==> config.mk <==
export PLATFORM = asap7
export DESIGN_NAME = round_pipe
export DESIGN_NICKNAME = d
export VERILOG_FILES = /design/src/rtl/fma_pkg.sv /design/src/rtl/round_decide.sv /design/src/rtl/round_pipe.sv
export SDC_FILE = /design/constraint.sdc
export NUM_CORES = 1
export LEC_CHECK = 0
export ABC_AREA = 0
export ABC_CLOCK_PERIOD_IN_PS = 590
export BUFFER_PORTS_ARGS = -buffer_cell BUFx3_ASAP7_75t_R
export CORE_AREA = 1 1 13.8 11.5
export CORNER = WC
export DETAILED_ROUTE_END_ITERATION = 6
export DIE_AREA = 0 0 14.8 12.5
export PLACE_DENSITY_LB_ADDON = 0.1
export SLEW_MARGIN = 20
export SYNTH_ARGS = -nofsm -noshare
export SYNTH_HDL_FRONTEND = slang
export SYNTH_HIERARCHICAL = 1
export SYNTH_MINIMUM_KEEP_SIZE = 0
export SYNTH_SLANG_ARGS = --single-unit
==> constraint.sdc <==
# times in ps, capacitances in fF
create_clock -name clk -period 590 [get_ports clk]
set_input_delay 59 -clock clk [delete_from_list [all_inputs] [get_ports clk]]
set_output_delay 59 -clock clk [all_outputs]
set_load 2 [all_outputs]
==> src/rtl/fma_pkg.sv <==
// fma_pkg: shared definitions for the FMA rounding/packing datapath.
//   round_mode_t - IEEE rounding mode encoding carried on in_rm.
//   FLAG_*       - bit positions inside the 3-bit {overflow, underflow, inexact} flag word.
//   inf_mag / maxnorm_mag - unsigned magnitude fields of +inf and +maxnorm
//                           for a given exponent/fraction width.
package fma_pkg;

    typedef enum logic [1:0] {
        RM_RZ  = 2'b00,
        RM_RNE = 2'b01,
        RM_RM  = 2'b10,
        RM_RP  = 2'b11
    } round_mode_t;

    localparam int unsigned FLAG_INX = 0;
    localparam int unsigned FLAG_UDF = 1;
    localparam int unsigned FLAG_OVF = 2;

    // Exponent all ones, fraction zero. Caller keeps the low ew+mw bits.
    function automatic logic [63:0] inf_mag(input int unsigned ew, input int unsigned mw);
        logic [63:0] e_ones;
        e_ones = (64'd1 << ew) - 64'd1;
        return e_ones << mw;
    endfunction

    // Largest finite exponent (all ones minus one) with an all-ones fraction.
    function automatic logic [63:0] maxnorm_mag(input int unsigned ew, input int unsigned mw);
        logic [63:0] e_max;
        logic [63:0] f_ones;
        e_max  = (64'd1 << ew) - 64'd2;
        f_ones = (64'd1 << mw) - 64'd1;
        return (e_max << mw) | f_ones;
    endfunction

endpackage

==> src/rtl/round_decide.sv <==
// round_decide: combinational round-up decision.
//   sig     - normalised significand, bit IW-1 is the integer one.
//   sticky  - sticky from upstream alignment/addition.
//   sign    - result sign (selects direction for RM/RP).
//   rm      - rounding mode.
//   inc     - add one ulp to the kept MW+1 bits.
//   inexact - any discarded bit (guard, round or sticky) is set.
module round_decide
    import fma_pkg::*;
#(
    parameter int unsigned MW = 10,
    parameter int unsigned IW = 36
) (
    input  logic [IW-1:0] sig,
    input  logic          sticky,
    input  logic          sign,
    input  round_mode_t   rm,
    output logic          inc,
    output logic          inexact
);

    logic l;
    logic g;
    logic r;
    logic s;
    logic low_or;

    assign l = sig[IW-MW-1];
    assign g = sig[IW-MW-2];
    assign r = sig[IW-MW-3];

    // With IW == MW+3 there are no bits below the round bit.
    generate
        if (IW > MW + 3) begin : g_low
            assign low_or = |sig[IW-MW-4:0];
        end else begin : g_nolow
            assign low_or = 1'b0;
        end
    endgenerate

    assign s       = sticky | low_or;
    assign inexact = g | r | s;

    always_comb begin
        inc = 1'b0;
        unique case (rm)
            RM_RZ:  inc = 1'b0;
            RM_RNE: inc = g & (l | r | s);
            RM_RM:  inc = sign & (g | r | s);
            RM_RP:  inc = ~sign & (g | r | s);
            default: inc = 1'b0;
        endcase
    end

endmodule

==> src/rtl/round_pipe.sv <==
// round_pipe: two-stage valid/ready rounding and packing stage.
//   clk, reset_n        - clock, synchronous active-low reset.
//   in_valid/in_ready   - input handshake; in_ready is combinational from out_ready.
//   in_sign/in_exp/in_sig/in_sticky - normalised operand, in_exp is EW+2 bit two's complement.
//   in_rm               - rounding mode (00 RZ, 01 RNE, 10 RM, 11 RP).
//   in_special/in_special_val - bypass word emitted unrounded.
//   out_valid/out_ready - output handshake.
//   out_result          - packed {sign, exp, frac}.
//   out_flags           - {overflow, underflow, inexact}.
// Stage 1 takes the round-up decision, stage 2 applies it and packs.
module round_pipe
    import fma_pkg::*;
#(
    parameter int unsigned EW = 5,
    parameter int unsigned MW = 10,
    parameter int unsigned IW = 36
) (
    input  logic             clk,
    input  logic             reset_n,
    input  logic             in_valid,
    output logic             in_ready,
    input  logic             in_sign,
    input  logic [EW+1:0]    in_exp,
    input  logic [IW-1:0]    in_sig,
    input  logic             in_sticky,
    input  logic [1:0]       in_rm,
    input  logic             in_special,
    input  logic [EW+MW:0]   in_special_val,
    output logic             out_valid,
    input  logic             out_ready,
    output logic [EW+MW:0]   out_result,
    output logic [2:0]       out_flags
);

    localparam logic [63:0]          INF64   = inf_mag(EW, MW);
    localparam logic [63:0]          MAX64   = maxnorm_mag(EW, MW);
    localparam logic [EW+MW-1:0]     INF_MAG = INF64[EW+MW-1:0];
    localparam logic [EW+MW-1:0]     MAX_MAG = MAX64[EW+MW-1:0];
    localparam logic signed [EW+2:0] E_OVF   = (EW+3)'((64'd1 << EW) - 64'd1);
    localparam logic signed [EW+2:0] E_ZERO  = '0;
    localparam logic signed [EW+2:0] E_ONE   = (EW+3)'(1);

    // ---------------- handshake ----------------
    logic s1_valid;
    logic s2_valid;
    logic s1_adv;
    logic s2_adv;

    assign s2_adv    = ~s2_valid | out_ready;
    assign s1_adv    = ~s1_valid | s2_adv;
    assign in_ready  = s1_adv;
    assign out_valid = s2_valid;

    // ---------------- stage 1 ----------------
    round_mode_t     rm_in;
    logic            dec_inc;
    logic            dec_inx;

    logic            s1_sign;
    logic [EW+1:0]   s1_exp;
    logic [MW:0]     s1_k;
    logic            s1_inc;
    logic            s1_inx;
    round_mode_t     s1_rm;
    logic            s1_special;
    logic [EW+MW:0]  s1_special_val;

    assign rm_in = round_mode_t'(in_rm);

    round_decide #(
        .MW (MW),
        .IW (IW)
    ) u_decide (
        .sig     (in_sig),
        .sticky  (in_sticky),
        .sign    (in_sign),
        .rm      (rm_in),
        .inc     (dec_inc),
        .inexact (dec_inx)
    );

    always_ff @(posedge clk) begin
        if (!reset_n) begin
            s1_valid       <= 1'b0;
            s1_sign        <= 1'b0;
            s1_exp         <= '0;
            s1_k           <= '0;
            s1_inc         <= 1'b0;
            s1_inx         <= 1'b0;
            s1_rm          <= RM_RZ;
            s1_special     <= 1'b0;
            s1_special_val <= '0;
        end else if (s1_adv) begin
            s1_valid <= in_valid;
            if (in_valid) begin
                s1_sign        <= in_sign;
                s1_exp         <= in_exp;
                s1_k           <= in_sig[IW-1 -: MW+1];
                s1_inc         <= dec_inc;
                s1_inx         <= dec_inx;
                s1_rm          <= rm_in;
                s1_special     <= in_special;
                s1_special_val <= in_special_val;
            end
        end
    end

    // ---------------- stage 2 ----------------
    logic [MW+1:0]          m;
    logic [MW-1:0]          frac;
    logic signed [EW+2:0]   e;
    logic                   to_inf;
    logic [EW+MW:0]         res_next;
    logic [2:0]             flags_next;

    always_comb begin
        m          = {1'b0, s1_k} + {{(MW+1){1'b0}}, s1_inc};
        frac       = m[MW-1:0];
        // One extra exponent bit so exp+1 on carry-out cannot wrap.
        e          = $signed({s1_exp[EW+1], s1_exp});
        to_inf     = 1'b0;
        res_next   = '0;
        flags_next = '0;

        if (m[MW+1]) begin
            frac = m[MW:1];
            e    = e + E_ONE;
        end

        unique case (s1_rm)
            RM_RNE:  to_inf = 1'b1;
            RM_RP:   to_inf = ~s1_sign;
            RM_RM:   to_inf = s1_sign;
            default: to_inf = 1'b0;
        endcase

        if (s1_special) begin
            res_next = s1_special_val;
        end else if (e >= E_OVF) begin
            res_next             = {s1_sign, to_inf ? INF_MAG : MAX_MAG};
            flags_next[FLAG_OVF] = 1'b1;
            flags_next[FLAG_INX] = 1'b1;
        end else if (e <= E_ZERO) begin
            res_next             = {s1_sign, {(EW+MW){1'b0}}};
            flags_next[FLAG_UDF] = 1'b1;
            flags_next[FLAG_INX] = 1'b1;
        end else begin
            res_next             = {s1_sign, e[EW-1:0], frac};
            flags_next[FLAG_INX] = s1_inx;
        end
    end

    always_ff @(posedge clk) begin
        if (!reset_n) begin
            s2_valid   <= 1'b0;
            out_result <= '0;
            out_flags  <= '0;
        end else if (s2_adv) begin
            s2_valid <= s1_valid;
            if (s1_valid) begin
                out_result <= res_next;
                out_flags  <= flags_next;
            end
        end
    end

endmodule
# Word-level counts from Yosys, hierarchy flattened
# Cells that the tools add are included.
# classes
addsub	2
n_mul	0
div_mod_pow	0
magnitude_cmp	2
n_eq_ne	6
shift	0
muxes	14
n_bitwise	14
reduce_logical	4
# ops
op	count
$mux 15	2
$reduce_or 23->1	1
$mux 16	1
$add 11x1->12	1
$mux 11	1
$mux 10	1
$add 7x2->8 const B	1
$eq 2x2->1 const B	4
$ge 8x6->1 const B	1
$le 8x1->1 const B	1
$mux 8	1
$or 1x1->1	7
$mux 1	5
$eq 2x1->1 const B	2
$not 1->1	4
$pmux 1 s4	1
$reduce_and 2->1	2
$and 1x1->1	3
$mux 3	1
$pmux 1 s3	1
$logic_not 2->1	1
# totals
ff_bits	61
latch_bits	0
ramBits	0
mem_bits_ro	0
mem_count	0

# Logic depth before layout (Yosys ltp)
# Gate-level depths: netlist of run 1.
# depth
word_depth	6
depth_mapped	10
ltp_nobuf	6

# By module
# The synthesis of run 1 kept the hierarchy.
# by_module_without_submodules
module	n_inst	cells_each	area_per_inst_um2	seq_area_each_um2
round_pipe	1	383	49.616	17.788
round_decide	1	14	1.502	0.000

# Worst setup path after synthesis of run 1
# Ideal clock, no wire load.
# synth_path
path_type	register to register
start	register s1_inc
end	register out_result[2]
setup_ps	27.3
arrival_ps	545.0
t_required_ps	562.7
slack_ps	17.7
stages_incl_launch_ff	10
path_buffers	3
period_less_slack_ps	572.3
path_cell_list	DFFHQNx1 > OR5x1 > BUFx6f > OR3x2 > OR4x1 > AOI211x1 > BUFx5 > AO31x2 > AO32x1 > BUFx3
# synth_between
elab_chain_cells	6
word_cells_on_any_way	8
classes_between	add/sub: 1; order compare: 2; mux: 5
# synth_lines
element	line_no	text
start, declared	round_pipe.sv:62	logic s1_inc;
start signal, assigned	round_pipe.sv:99	s1_inc <= dec_inc;
$add 11x1->12 *	round_pipe.sv:117	m = {1'b0, s1_k} + {{(MW+1){1'b0}}, s1_inc};
$mux 8	round_pipe.sv:125	if (m[MW+1]) begin
$le 8x1->1	round_pipe.sv:143	end else if (e <= E_ZERO) begin
$mux 15	round_pipe.sv:143	
$mux 15 *	round_pipe.sv:139	end else if (e >= E_OVF) begin
$mux 16 *	round_pipe.sv:137	if (s1_special) begin
end signal, assigned	round_pipe.sv:161	out_result <= res_next;
end, declared	round_pipe.sv:31	output logic [EW+MW:0] out_result,
# Every way passes the cells marked *; elsewhere a longest branch is shown, timed or not.
# A chain may end at the register's enable or synchronous reset.

# Final worst setup path of run 1
# layout_path
start	register s1_k[3]
end	register out_flags[0]
# layout_between
elab_chain_cells	6
word_cells_on_any_way	7
classes_between	add/sub: 1; order compare: 2; mux: 4
# layout_lines
element	line_no	text
start, declared	round_pipe.sv:61	logic [MW:0] s1_k;
start signal, assigned	round_pipe.sv:98	s1_k <= in_sig[IW-1 -: MW+1];
$add 11x1->12 *	round_pipe.sv:117	
$mux 8 *	round_pipe.sv:125	
$le 8x1->1	round_pipe.sv:143	
$mux 1	round_pipe.sv:143	
$mux 1 *	round_pipe.sv:139	
$mux 3 *	round_pipe.sv:137	
end signal, assigned	round_pipe.sv:162	out_flags <= flags_next;
end, declared	round_pipe.sv:32	output logic [2:0] out_flags
# Marked as above.

==> run summary, run 1 <==
The flow ran to the end, and the final reports show no timing, DRC or antenna violations. Once the floorplan was initialized, standard cells occupied 39.1% of the core. The detailed router put a total of 440 µm of wire on M2. The total number of nets in the final design is 498. Setup repair after global routing left no endpoint under its margin. Yosys printed 33 warnings. Launching element type of the critical path: a register. The placer congestion estimate was 0.553. The repair_antennas step left the layout with diodes totalling 0. In the finished design, the share of the clock period the worst path needs comes to 95.6%.

The run gives 26.1 ps as the worst setup margin. Counting the fill cells in the layout gives 655. Across the run, the number of max-cap violations was 0. The completed layout was analyzed and its total power is 0.234 mW.

After routing, the total negative slack on setup checks comes to 0 ps. The cell area that synthesis handed to floorplanning was 51.1 µm². The number of iterations in the first detailed-routing pass came out at 3.

The tightest min-delay check is of the in -> reg type. The H-tree was split into 3 levels. The count of cell types in the netlist is 36. The beginning of the worst register-to-register path was s1_k[3]. The area growth from synthesis to layout is 12.4%. The adder-cell share of the synthesized area was 0%. In the final layout, the multi-input gates occupy 25.6 µm². The count of final max-slew check failures is 0.

For this run the aggregate overflow at the end of global routing stands at 0. The utilization after layout was 44.0%; the clock-pin slew reported for the worst setup and hold paths after clock tree synthesis was 32 ps. The post-synthesis area per instance was 0.129 µm². After synthesis, the largest family of logic cells by area is compound AO/OA/AOI/OAI gates.

The number of design-rule violations left by the first detailed-router iteration is 71. The final layout contains routed wiring with a total length of 991 µm. The proportion of layout cells with a drive suffix above 1 was 48.7%. The run gives 89 as the number of placed I/O pins. Buffers placed on the I/O ports in this run total 88.

The synthesized netlist cell count was 397; the number of setup buffers added after CTS was 0. The peak fanout along the critical path is 12. The commonest cells after synthesis are BUFx2_ASAP7_75t_R (69), DFFHQNx1_ASAP7_75t_R (61), NAND2x1_ASAP7_75t_R (57). The total CTS buffers is 9, and the post-placement setup slack is 30.5 ps. The routed design uses 412 µm of M3 wire. The register bit count reported by yosys was 61; the worst clock skew on the final layout was 6.59 ps. No sink is reached through more buffers than the 2 on the longest clock path.

The first global-routing pass estimated 1.59 mm of wire. Category of the critical setup timing path: reg -> reg. Summed over all nets, wire length on M4 after detailed routing comes to 88 µm. In this run the remaining antenna-violating nets after routing total 0.

The detailed router placed 3,386 vias in this run. The synthesized netlist devotes 25.8% of its cell area to compound gates. Headroom to the max-slew limit came out at 31.9%.

After floorplanning, the core was divided into 38 placement rows. For the pin with the worst max-slew slack, the measured transition is 218 ps. For this run, the leading register cell type out of synthesis is DFFHQNx1_ASAP7_75t_R. The post-route non-filler standard cell count is 511, and the number of cells traversed by the worst register-to-register path is 7. Power spread over the standard cell area amounts to 4070 nW/µm². Width of the die: 14.8 µm.

The run gives 3,275 as the number of global-route vias before repair. TritonCTS built the clock tree. The beginning of the critical path is s1_k[3]. Cell with the most instances after synthesis: BUFx2_ASAP7_75t_R.

Capturing element type of the critical path: a register. The worst-case IR drop observed on VDD is 1310 µV. Counting tap cells, the placed design contains a total of 494 instances.

In this run the critical register-to-register path is captured at out_flags[0]. After synthesis, the largest area contributor takes up 34.8% of total cell area. The hold violation count in the final report is 0, and the fmax is 1770 MHz. Global routing consumed, over all layers together, 6.89% of the routing resources. The analysis attributes to cell leakage a power of 660 nW. Xor-xnor portion of the synthesized cell area: 3.45%. The logs give 131 µm² for the placeable core area and 61 for the number of sinks driven by the clock tree. In the routed design, unresolved DRC markers number 0. The post-detailed-route wirelength per cell is 1.94 µm, and the fraction of registers with async set/reset is 0%.

The root buffer cell chosen for the clock tree is BUFx4_ASAP7_75t_R. The sequential cell area is 17.8 µm². The data arrival time of the critical path was 634 ps; the total nets after synthesis was 465. Entering global routing, the biggest net connects 49 pins. The die outline height is 12.5 µm. The logs give 91 ps for the later-pin clock latency in the skew report and 0 for the count of endpoints failing setup in the final report. In the routed layout, each cell is associated on average with a via count of 6.63. The clock period could shrink to 564 ps. The synthesized netlist devotes 20.8% of its cell area to simple gates.

Of the synthesized area, sequential elements account for 34.8%. The tools report the end point of the critical path as out_flags[0]. The slack of the worst reg-to-reg path is 26 ps. The cell type contributing the most total cell area after synthesis was DFFHQNx1_ASAP7_75t_R. The tools report the required arrival time at the worst endpoint as 661 ps. Summed over all nets, the half-perimeter wirelength after detailed placement is 737 µm.

Sorting the synthesized cells by area gives the leading types as DFFHQNx1_ASAP7_75t_R (35%), BUFx2_ASAP7_75t_R (9.8%), OA211x2_ASAP7_75t_R (9.8%). Full die area: 185 µm².
==> report_power, final <==
group / leakage (nW) / internal [mW] / switching, mW
Combinational: 461 / 0.0284 / 0.0214
Sequential: 170 / 0.104 / 0.00572
Clock: 30.2 / 0.0396 / 0.0340
==> placed cells by master (no fill, tap or decap), drive strengths merged <==
cell | synthesis | final
BUF | 82 | 118
DFFHQN | 61 | 61
NAND2 | 57 | 57
OA211 | 43 | 43
INV | 28 | 30
AO32 | 14 | 14
AO21 | 11 | 11
OR3 | 11 | 11
AO31 | 10 | 10
AND2 | 8 | 8
OR4 | 8 | 8
NOR2 | 7 | 7
AND3 | 7 | 7
XOR2 | 7 | 7
OR2 | 7 | 7
OAI21 | 6 | 6
OR5 | 6 | 6
OA21 | 6 | 6
XNOR2 | 4 | 4
AOI211 | 3 | 3
NOR3 | 2 | 2
OA31 | 2 | 2
AOI221 | 2 | 2
AND4 | 1 | 1
AO211 | 1 | 1
AOI22 | 1 | 1
NAND3 | 1 | 1
AO221 | 1 | 1
==> per-layer routing <==
layer / track usage, % / part of all wire [%]
M7: 0 / 0
M3: 11.5 / 42
M2: 16.4 / 44
M5: 3.02 / 5.0
M4: 3.28 / 8.9
M6: 0 / 0
==> stage by stage <==
step                cell area [µm²]  hold slack (ps)
floorplan                      51.1             76.2
global placement               55.6             87.4
detailed placement             55.6             88.6
CTS                            57.4             4.46
global route                   57.5             5.03
finish                         57.5             12.9
==> critical path: stages (launching register included) <==
cell                  delay [ps]
DFFHQNx1_ASAP7_75t_R          97
OR5x1_ASAP7_75t_R            105
OR3x2_ASAP7_75t_R             78
OR4x1_ASAP7_75t_R             77
AO32x1_ASAP7_75t_R            49
BUFx2_ASAP7_75t_R             65
NAND3x1_ASAP7_75t_R           32
AO32x1_ASAP7_75t_R            39
==> final cells by class <==
cell class | count | share of cell area [%]
tap | 76 | 3.86
timing repair buffer | 104 | 15.4
multi-input combinational | 226 | 44.5
clock inverter | 2 | 0.254
clock buffer | 14 | 2.84
inverter | 28 | 2.13
sequential | 61 | 30.9
==> flip-flops by register name (all words and copies together) (netlist names) <==
signal and cells:
s1_special 1, s1_sign 1, s1_k 11, out_result 16
s1_special_val 16, s1_rm 2, s1_valid 1, s1_inc 1
s1_inx 1, out_flags 3, out_valid 1, s1_exp 7
==> what timing repair did <==
action	4_1_cts	5_1_grt
endpoints found under the hold margin	0	1
gates resized for setup	0	0
hold buffers	0	1
==> worst min path at each step <==
stage / from / end / slack, ps / cells after the start
finish: in_special_val[15] / s1_special_val[15] / 13 / 2
global route: in_special_val[5] / s1_special_val[5] / 5 / 2
CTS: in_valid / s1_valid / 4 / 2
detailed placement: out_result[15] / out_result[15] / 89 / 1
global placement: out_result[15] / out_result[15] / 87 / 1
floorplan: in_valid / s1_valid / 76 / 1
==> kinds of logic after synthesis <==
group | count (synthesis)
simple gates | 115
buf+inv | 110
compound gates | 100
flops | 61
xor+xnor | 11
Note: power is estimated with default switching activity, not from simulation.
==> run 2, diff against run 1 <==
--- a/config.mk
+++ b/config.mk
@@ -6,12 +6,13 @@
 export NUM_CORES = 1
 export LEC_CHECK = 0
 export ABC_AREA = 0
-export ABC_CLOCK_PERIOD_IN_PS = 590
+export ABC_CLOCK_PERIOD_IN_PS = 559
 export BUFFER_PORTS_ARGS = -buffer_cell BUFx3_ASAP7_75t_R
-export CORE_AREA = 1 1 13.8 11.5
+export CORE_AREA = 1 1 11.9 10
 export CORNER = WC
 export DETAILED_ROUTE_END_ITERATION = 6
-export DIE_AREA = 0 0 14.8 12.5
+export DIE_AREA = 0 0 12.9 11
+export GPL_TIMING_DRIVEN = 0
 export PLACE_DENSITY_LB_ADDON = 0.1
 export SLEW_MARGIN = 20
 export SYNTH_ARGS = -nofsm -noshare
==> constraint.sdc (replaced) <==
# times in ps, capacitances in fF
create_clock -name clk -period 559 [get_ports clk]
set_input_delay 55.9 -clock clk [delete_from_list [all_inputs] [get_ports clk]]
set_output_delay 55.9 -clock clk [all_outputs]
set_load 2 [all_outputs]
==> run summary, run 2 (same netlist as run 1, synthesis figures left out) <==
The run finished with clean final reports. The global-route usage over all layers is 9.06% (+2.2 points). Among the stages of the critical path, the cell type that occurs most often is AO32x1_ASAP7_75t_R. Number of maximum-capacitance constraint violations: 0 (unchanged). The startpoint identified for the worst register-to-register timing path is s1_k[5]. The logs give 90 ps (about the same) for the later-pin clock latency in the skew report and 142 µm² (-23%) for the full die area. The most common library cell in the layout ignoring fill and taps is BUFx3_ASAP7_75t_R. Leakage power: 804 nW (+22%).

The DRC violation count after routing was 0 (unchanged). Launching element type of the critical path: a register. The logs give 419 µm (-4.8%) for the wire length on M2 and 3 (unchanged) for the level count of the clock H-tree. The number of placed I/O pins was 89 (unchanged); the row count was 33 (-13%). The number of design-rule violations left by the first detailed-router iteration was 49 (-31%); the buffering stage count on the worst path with inverters included was 3 (+2).

Walking the worst path, the cells encountered are OR3x1, OR3x2, OR4x1, AO32x1, BUFx6f, BUFx12f, AO31x2, AO32x1, BUFx3. For the slack of the worst reg-to-reg path, the log shows 14 ps (-12 ps). The logs give 789 µm (+7.1%) for the detailed placer's ending HPWL and 66.2% (+22 points) for the utilization after layout. The run gives 531 (-19%) as the number of filler instances in the final layout.

The post-placement setup slack was -31.0 ps (-61.4 ps). The run gives 586 (+18%) as the total number of nets in the final design. The power per cell area came out at 3990 nW/µm² (-1.9%).

Count of endpoints failing setup in the final report: 0 (unchanged). The beginning of the critical path was s1_k[5]. In the layout the commonest cells are BUFx3_ASAP7_75t_R (100), BUFx2_ASAP7_75t_R (88), DFFHQNx1_ASAP7_75t_R (61). The run gives 11 (-78%) as the largest net degree at the start of global routing. The actual slew at the worst max-slew pin came out at 123 ps (-94.9 ps). Number of sinks driven by the clock tree: 61 (unchanged). The growth of design area from synthesis to finish is 25.3%. The largest registers in the layout are out_result: 16 flops, s1_special_val: 16 flops, s1_k: 11 flops. The wire length on M4 was 108 µm (+23%); the hold violation count in the final report was 0 (unchanged). The antenna diode count was 0 (unchanged); the final sum of negative setup slack was 0 ps (unchanged). The slowest stage of the critical path belongs to the cell DFFHQNx1_ASAP7_75t_R. The required arrival time at the worst endpoint was 645 ps (-15 ps); the post-placement cell count was 551 (+12%). The peak fanout along the critical path works out to 10 (-2). The die outline height works out to 11 µm (-12%).

The count of final max-slew check failures came out at 0 (unchanged). Capturing element type of the critical path: a register. The tools report the count of vias placed by the detailed router as 3,847 (+14%). The total wirelength of the detailed-routed design is 1.03 mm (+3.9%), and the number of global-route vias before repair is 3,591 (+9.6%). The per-cell via count in the routed design was 6.55 (-1.1%); the worst clock skew on the final layout was 5.26 ps (-1.32 ps). The placeable core area was 96.7 µm² (-26%); the ratio of final minimum period to clock period was 97.6% (+2.0 points). The tools report the fmax as 1830 MHz (+3.4%). The maximum buffer depth of the clock tree was 2 (unchanged).

The tools report the data arrival time of the critical path as 631 ps (-3 ps). The tools report the launch instance of the worst min-delay path as in_valid. The clock-pin slew reported for the worst setup and hold paths after clock tree synthesis came out at 30 ps (-2 ps).

The remaining global-route overflow is 0 (unchanged). The run gives 1.63 mm (+2.8%) as the global-route wire length before repair. The final hold slack was 5.50 ps (-7.35 ps); the post-cts resize count was 0 (unchanged). The post-cts hold buffer count is 0 (unchanged). The post-route non-filler standard cell count is 587 (+15%).

The clock tree root buffer cell is BUFx4_ASAP7_75t_R. The width of the die works out to 12.9 µm (-13%). The type of the tightest min-delay check is in -> reg. The run gives 52.9% (+14 points) as the initial standard-cell utilization of the core. The total CTS buffers is 9 (unchanged), and the number of buffers added on ports is 88 (unchanged). Worst setup margin: 13.6 ps (-12.4 ps). The tools report the headroom to the max-slew limit as 61.6% (+30 points).

For the routed length on M3, the log shows 457 µm (+11%). The final critical-path required period is 545 ps (-18.6 ps). For the placer congestion estimate, the log shows 0.548 (-0.92%). The tools report the residual antenna-violating net count after detailed routing as 0 (unchanged). Family of cells with the greatest summed delay on the critical path: simple AND/OR/NAND/NOR gates. The number of iterations in the first detailed-routing pass is 3 (unchanged). The post-detailed-route wirelength per cell came out at 1.75 µm (-9.5%). The category of the critical setup timing path was reg -> reg.

The delay of the slowest cell on the worst path was 104 ps (-2 ps); the maximum vdd drop was 2130 µV (+62%). TritonCTS built the clock tree. The proportion of layout cells with a drive suffix above 1 works out to 57.2% (+8.5 points).
[run 2: power breakdown]
part           internal (mW)  switching, mW
clock network         0.0406         0.0343
registers              0.110        0.00473
logic                 0.0384         0.0267
[run 2: per-stage QoR]
stage,area (µm²),total power [mW]
6_report,64.1,0.255
5_1_grt,64.1,0.263
4_1_cts,63.4,0.255
3_5_place_dp,60.8,0.182
3_3_place_gp,60.8,0.181
2_1_floorplan,51.2,0.165
[run 2: final cells by class]
type / count / area (µm²) / area share, %
buffer: 81 / 6.42 / 10.0
clock buffer: 14 / 1.63 / 2.55
inverter: 28 / 1.22 / 1.91
multi-input combinational: 226 / 25.6 / 39.9
sequential: 61 / 17.8 / 27.8
tap: 66 / 1.92 / 3.00
timing repair buffer: 111 / 9.49 / 14.8
[run 2: per-layer routing]
metal  vias up  global-route usage (%)  share of wire, %
M5           0                    3.51               4.3
M7           -                       0                 0
M2        1993                    20.7                41
M6           0                       0                 0
M4          54                    4.35                10
M1        1575                       -                 -
M3         225                    16.3                44
[run 2: timing repair]
| action | CTS | global route |
|---|---|---|
| endpoints found under the hold margin | 0 | 0 |
| endpoints found under the setup margin | 12 | 9 |
| pin swaps | 3 | 5 |
| setup buffers | 13 | 10 |
[run 2: worst reg2reg max path, stage delays in order, from the launching register on]
cell                  delay, ps
DFFHQNx1_ASAP7_75t_R        104
OR3x1_ASAP7_75t_R            76
OR3x2_ASAP7_75t_R            70
OR4x1_ASAP7_75t_R            74
AO32x1_ASAP7_75t_R           55
BUFx6f_ASAP7_75t_R           32
BUFx12f_ASAP7_75t_R          30
AO31x2_ASAP7_75t_R           29
AO32x1_ASAP7_75t_R           44
BUFx3_ASAP7_75t_R            28
[run 2: final timing paths]
path                          to  cells past startpoint
setup / recovery   out_result[5]                      9
hold / removal          s1_valid                      2
setup reg to reg   out_result[5]                      9
hold reg to reg   out_result[15]                      1
==> run 3, diff against run 2 <==
--- a/config.mk
+++ b/config.mk
@@ -6,12 +6,12 @@
 export NUM_CORES = 1
 export LEC_CHECK = 0
 export ABC_AREA = 0
-export ABC_CLOCK_PERIOD_IN_PS = 559
+export ABC_CLOCK_PERIOD_IN_PS = 650
 export BUFFER_PORTS_ARGS = -buffer_cell BUFx3_ASAP7_75t_R
-export CORE_AREA = 1 1 11.9 10
+export CORE_AREA = 1 1 11.5 9.6
 export CORNER = WC
 export DETAILED_ROUTE_END_ITERATION = 6
-export DIE_AREA = 0 0 12.9 11
+export DIE_AREA = 0 0 12.5 10.6
 export GPL_TIMING_DRIVEN = 0
 export PLACE_DENSITY_LB_ADDON = 0.1
 export SLEW_MARGIN = 20
==> constraint.sdc (replaced) <==
# times in ps, capacitances in fF
create_clock -name clk -period 650 [get_ports clk]
set_input_delay 65 -clock clk [delete_from_list [all_inputs] [get_ports clk]]
set_output_delay 65 -clock clk [all_outputs]
set_load 2 [all_outputs]
==> run summary, run 3 (same netlist as run 1, synthesis figures left out) <==
The ratio of final minimum period to clock period works out to 92.7% (-4.8 points). TritonCTS built the clock tree. Most common library cell in the layout ignoring fill and taps: BUFx3_ASAP7_75t_R.

The per-cell via count in the routed design is 6.71 (+2.3%). The row count is 31 (-6.1%), and the growth of design area from synthesis to finish is 21.5%. The number of iterations in the first detailed-routing pass was 4 (+1). The largest net degree at the start of global routing came out at 11 (unchanged).

The placeable core area was 87.2 µm² (-9.8%). The largest registers in the layout are out_result: 16 flops, s1_special_val: 16 flops, s1_k: 11 flops. The total number of nets in the final design was 565 (-3.6%); the proportion of layout cells with a drive suffix above 1 was 55.5% (-1.7 points). The count of final max-slew check failures is 0 (unchanged), and the remaining global-route overflow is 0 (unchanged).

The level count of the clock H-tree is 3 (unchanged). The run gives 9.83% (+0.76 points) as the global-route usage over all layers. The worst clock skew on the final layout is 8.39 ps (+3.13 ps).

The tools report the final sum of negative setup slack as 0 ps (unchanged). The run gives 26.5% (-2.8 points) as the part of the power in the clock network. The number of sinks driven by the clock tree was 61 (unchanged). The run gives 1.01 mm (-2.3%) as the total wirelength of the detailed-routed design. The final critical-path required period was 603 ps (+57.3 ps). The final non-filler cell area was 62.1 µm² (-3.1%); the number of buffers added on ports was 88 (unchanged). The tree is rooted in a BUFx2_ASAP7_75t_R. In the layout the commonest cells are BUFx3_ASAP7_75t_R (96), BUFx2_ASAP7_75t_R (82), DFFHQNx1_ASAP7_75t_R (61). The die outline height came out at 10.6 µm (-3.6%). The width of the die was 12.5 µm (-3.1%); the later-pin clock latency in the skew report was 95 ps (+6 ps). The initial standard-cell utilization of the core is 58.6% (+5.7 points), and the required arrival time at the worst endpoint is 726 ps (+80 ps). The run gives 0 (unchanged) as the hold violation count in the final report. The final hold slack is 17.0 ps (+11.5 ps). For the sequential power share, the log shows 47.5% (+2.6 points).

The post-detailed-route wirelength per cell is 1.79 µm (+1.8%), and the number of global-route vias before repair is 3,698 (+3.0%). The power per cell area was 3350 nW/µm² (-16%); the data arrival time of the critical path was 678 ps (+47 ps). The tools report the headroom to the max-slew limit as 56.8% (-4.8 points).

The number of cells traversed by the worst register-to-register path came out at 9 (unchanged). Setup repair after global routing left no endpoint under its margin. Full die area: 133 µm² (-6.6%). Terminus of the critical flop-to-flop path: out_result[8]. The maximum vdd drop came out at 1890 µV (-11%). Following the worst setup path forward leads to its endpoint at out_result[8].

The logs give 47 ps (+34 ps) for the slack of the worst reg-to-reg path and 0 (unchanged) for the post-cts resize count. The detailed placer's ending HPWL was 814 µm (+3.1%). The critical path starts at s1_inc. The internal power summed over all cells was 0.152 mW (-19%); the global-route wire length before repair was 1.63 mm (about the same). The leakage power came out at 769 nW (-4.4%). The run finished with clean final reports.

The run gives 0 (-13) as the number of setup buffers added after CTS. For the number of placed I/O pins, the log shows 89 (unchanged). Number of maximum-capacitance constraint violations: 0 (unchanged). The category of the critical setup timing path was reg -> reg. The run gives 3,776 (-1.8%) as the count of vias placed by the detailed router. The number of design-rule violations left by the first detailed-router iteration is 62 (+27%), and the actual slew at the worst max-slew pin is 138 ps (+15.3 ps).

Peak fanout along the critical path: 10 (unchanged). The logs give 0 (unchanged) for the residual antenna-violating net count after detailed routing and 0 (unchanged) for the count of endpoints failing setup in the final report. STA classifies the critical path endpoint as a register. The beginning of the worst register-to-register path is s1_inc.

For the antenna diode count, the log shows 0 (unchanged). Fmax: 1660 MHz (-9.5%). The placer congestion estimate was 0.587 (+7.0%); the clock-pin slew reported for the worst setup and hold paths after clock tree synthesis was 44 ps (+13 ps). The type of the tightest min-delay check is in -> reg.

The DRC violation count after routing is 0 (unchanged), and the post-detailed-placement cell area is 60.6 µm² (-0.26%). The combinational share of power was 25.9% (+0.2 points); the switching share of power was 26.6% (+0.85 points). The maximum buffer depth of the clock tree is 2 (unchanged). The run gives 0.0554 mW (-16%) as the switching power.

The launching element type of the critical path is a register. The tools report the total CTS buffers as 9 (unchanged).
run 3: final cells by class:
class                           instances  area (µm²)
Buffer                                 82        6.52
Clock buffer                           15        1.40
Fill cell                             470        25.1
Inverter                               28        1.22
Multi-Input combinational cell        226        25.6
Sequential cell                        61        17.8
Tap cell                               62        1.81
Timing Repair Buffer                   89        7.77
run 3: routing by layer:
| layer | vias to the layer above | share of wire (%) | GRT usage, % | routed length [µm] |
|---|---|---|---|---|
| M6 | 0 | 0 | 0 | 0 |
| M5 | 2 | 4.6 | 3.25 | 46 |
| M3 | 228 | 45 | 18.2 | 452 |
| M4 | 52 | 11 | 5.54 | 114 |
| M2 | 1960 | 39 | 21.4 | 392 |
| M1 | 1534 | - | - | - |
| M7 | - | 0 | 0 | 0 |
run 3: power by group through the flow:
stage | sequential, mW | clock (mW) | combinational [mW]
floorplan | 0.102 | 0 | 0.0399
global placement | 0.102 | 0 | 0.0534
detailed placement | 0.102 | 0 | 0.0539
CTS | 0.0990 | 0.0561 | 0.0540
global route | 0.0993 | 0.0594 | 0.0566
finish | 0.0990 | 0.0553 | 0.0540
run 3: worst min-delay path by stage:
stage                endpoint  slack (ps)  cells after the start            from
2_1_floorplan        s1_valid          82                      1        in_valid
3_3_place_gp   out_result[15]          86                      1  out_result[15]
3_5_place_dp   out_result[15]          86                      1  out_result[15]
4_1_cts              s1_valid           2                      2        in_valid
5_1_grt             out_valid           7                      3       out_ready
6_report            out_valid          17                      3       out_ready
run 3: timing repair:
action,CTS,global route
endpoints found under the setup margin,0,0
endpoints found under the hold margin,0,1
hold buffers,0,1
run 3: worst max-delay path, cell delays in order, from the launching register on:
cell and delay [ps]:
DFFHQNx1_ASAP7_75t_R 111, OR5x1_ASAP7_75t_R 85, BUFx6f_ASAP7_75t_R 37, OR3x2_ASAP7_75t_R 66
OR4x1_ASAP7_75t_R 76, AOI211x1_ASAP7_75t_R 46, BUFx5_ASAP7_75t_R 62, AO31x2_ASAP7_75t_R 36
AO32x1_ASAP7_75t_R 36, BUFx3_ASAP7_75t_R 26
run 3: stage by stage:
stage	total power [mW]	worst slack (ps)	std cells	utilization (%)
final	0.208	47.3	563	71.2
after global routing	0.215	30.4	563	71.2
after floorplan	0.142	77.7	397	-
after global placement	0.156	58.8	547	69.5
after CTS	0.209	47.7	562	71.1
after detailed placement	0.156	54.8	547	69.5
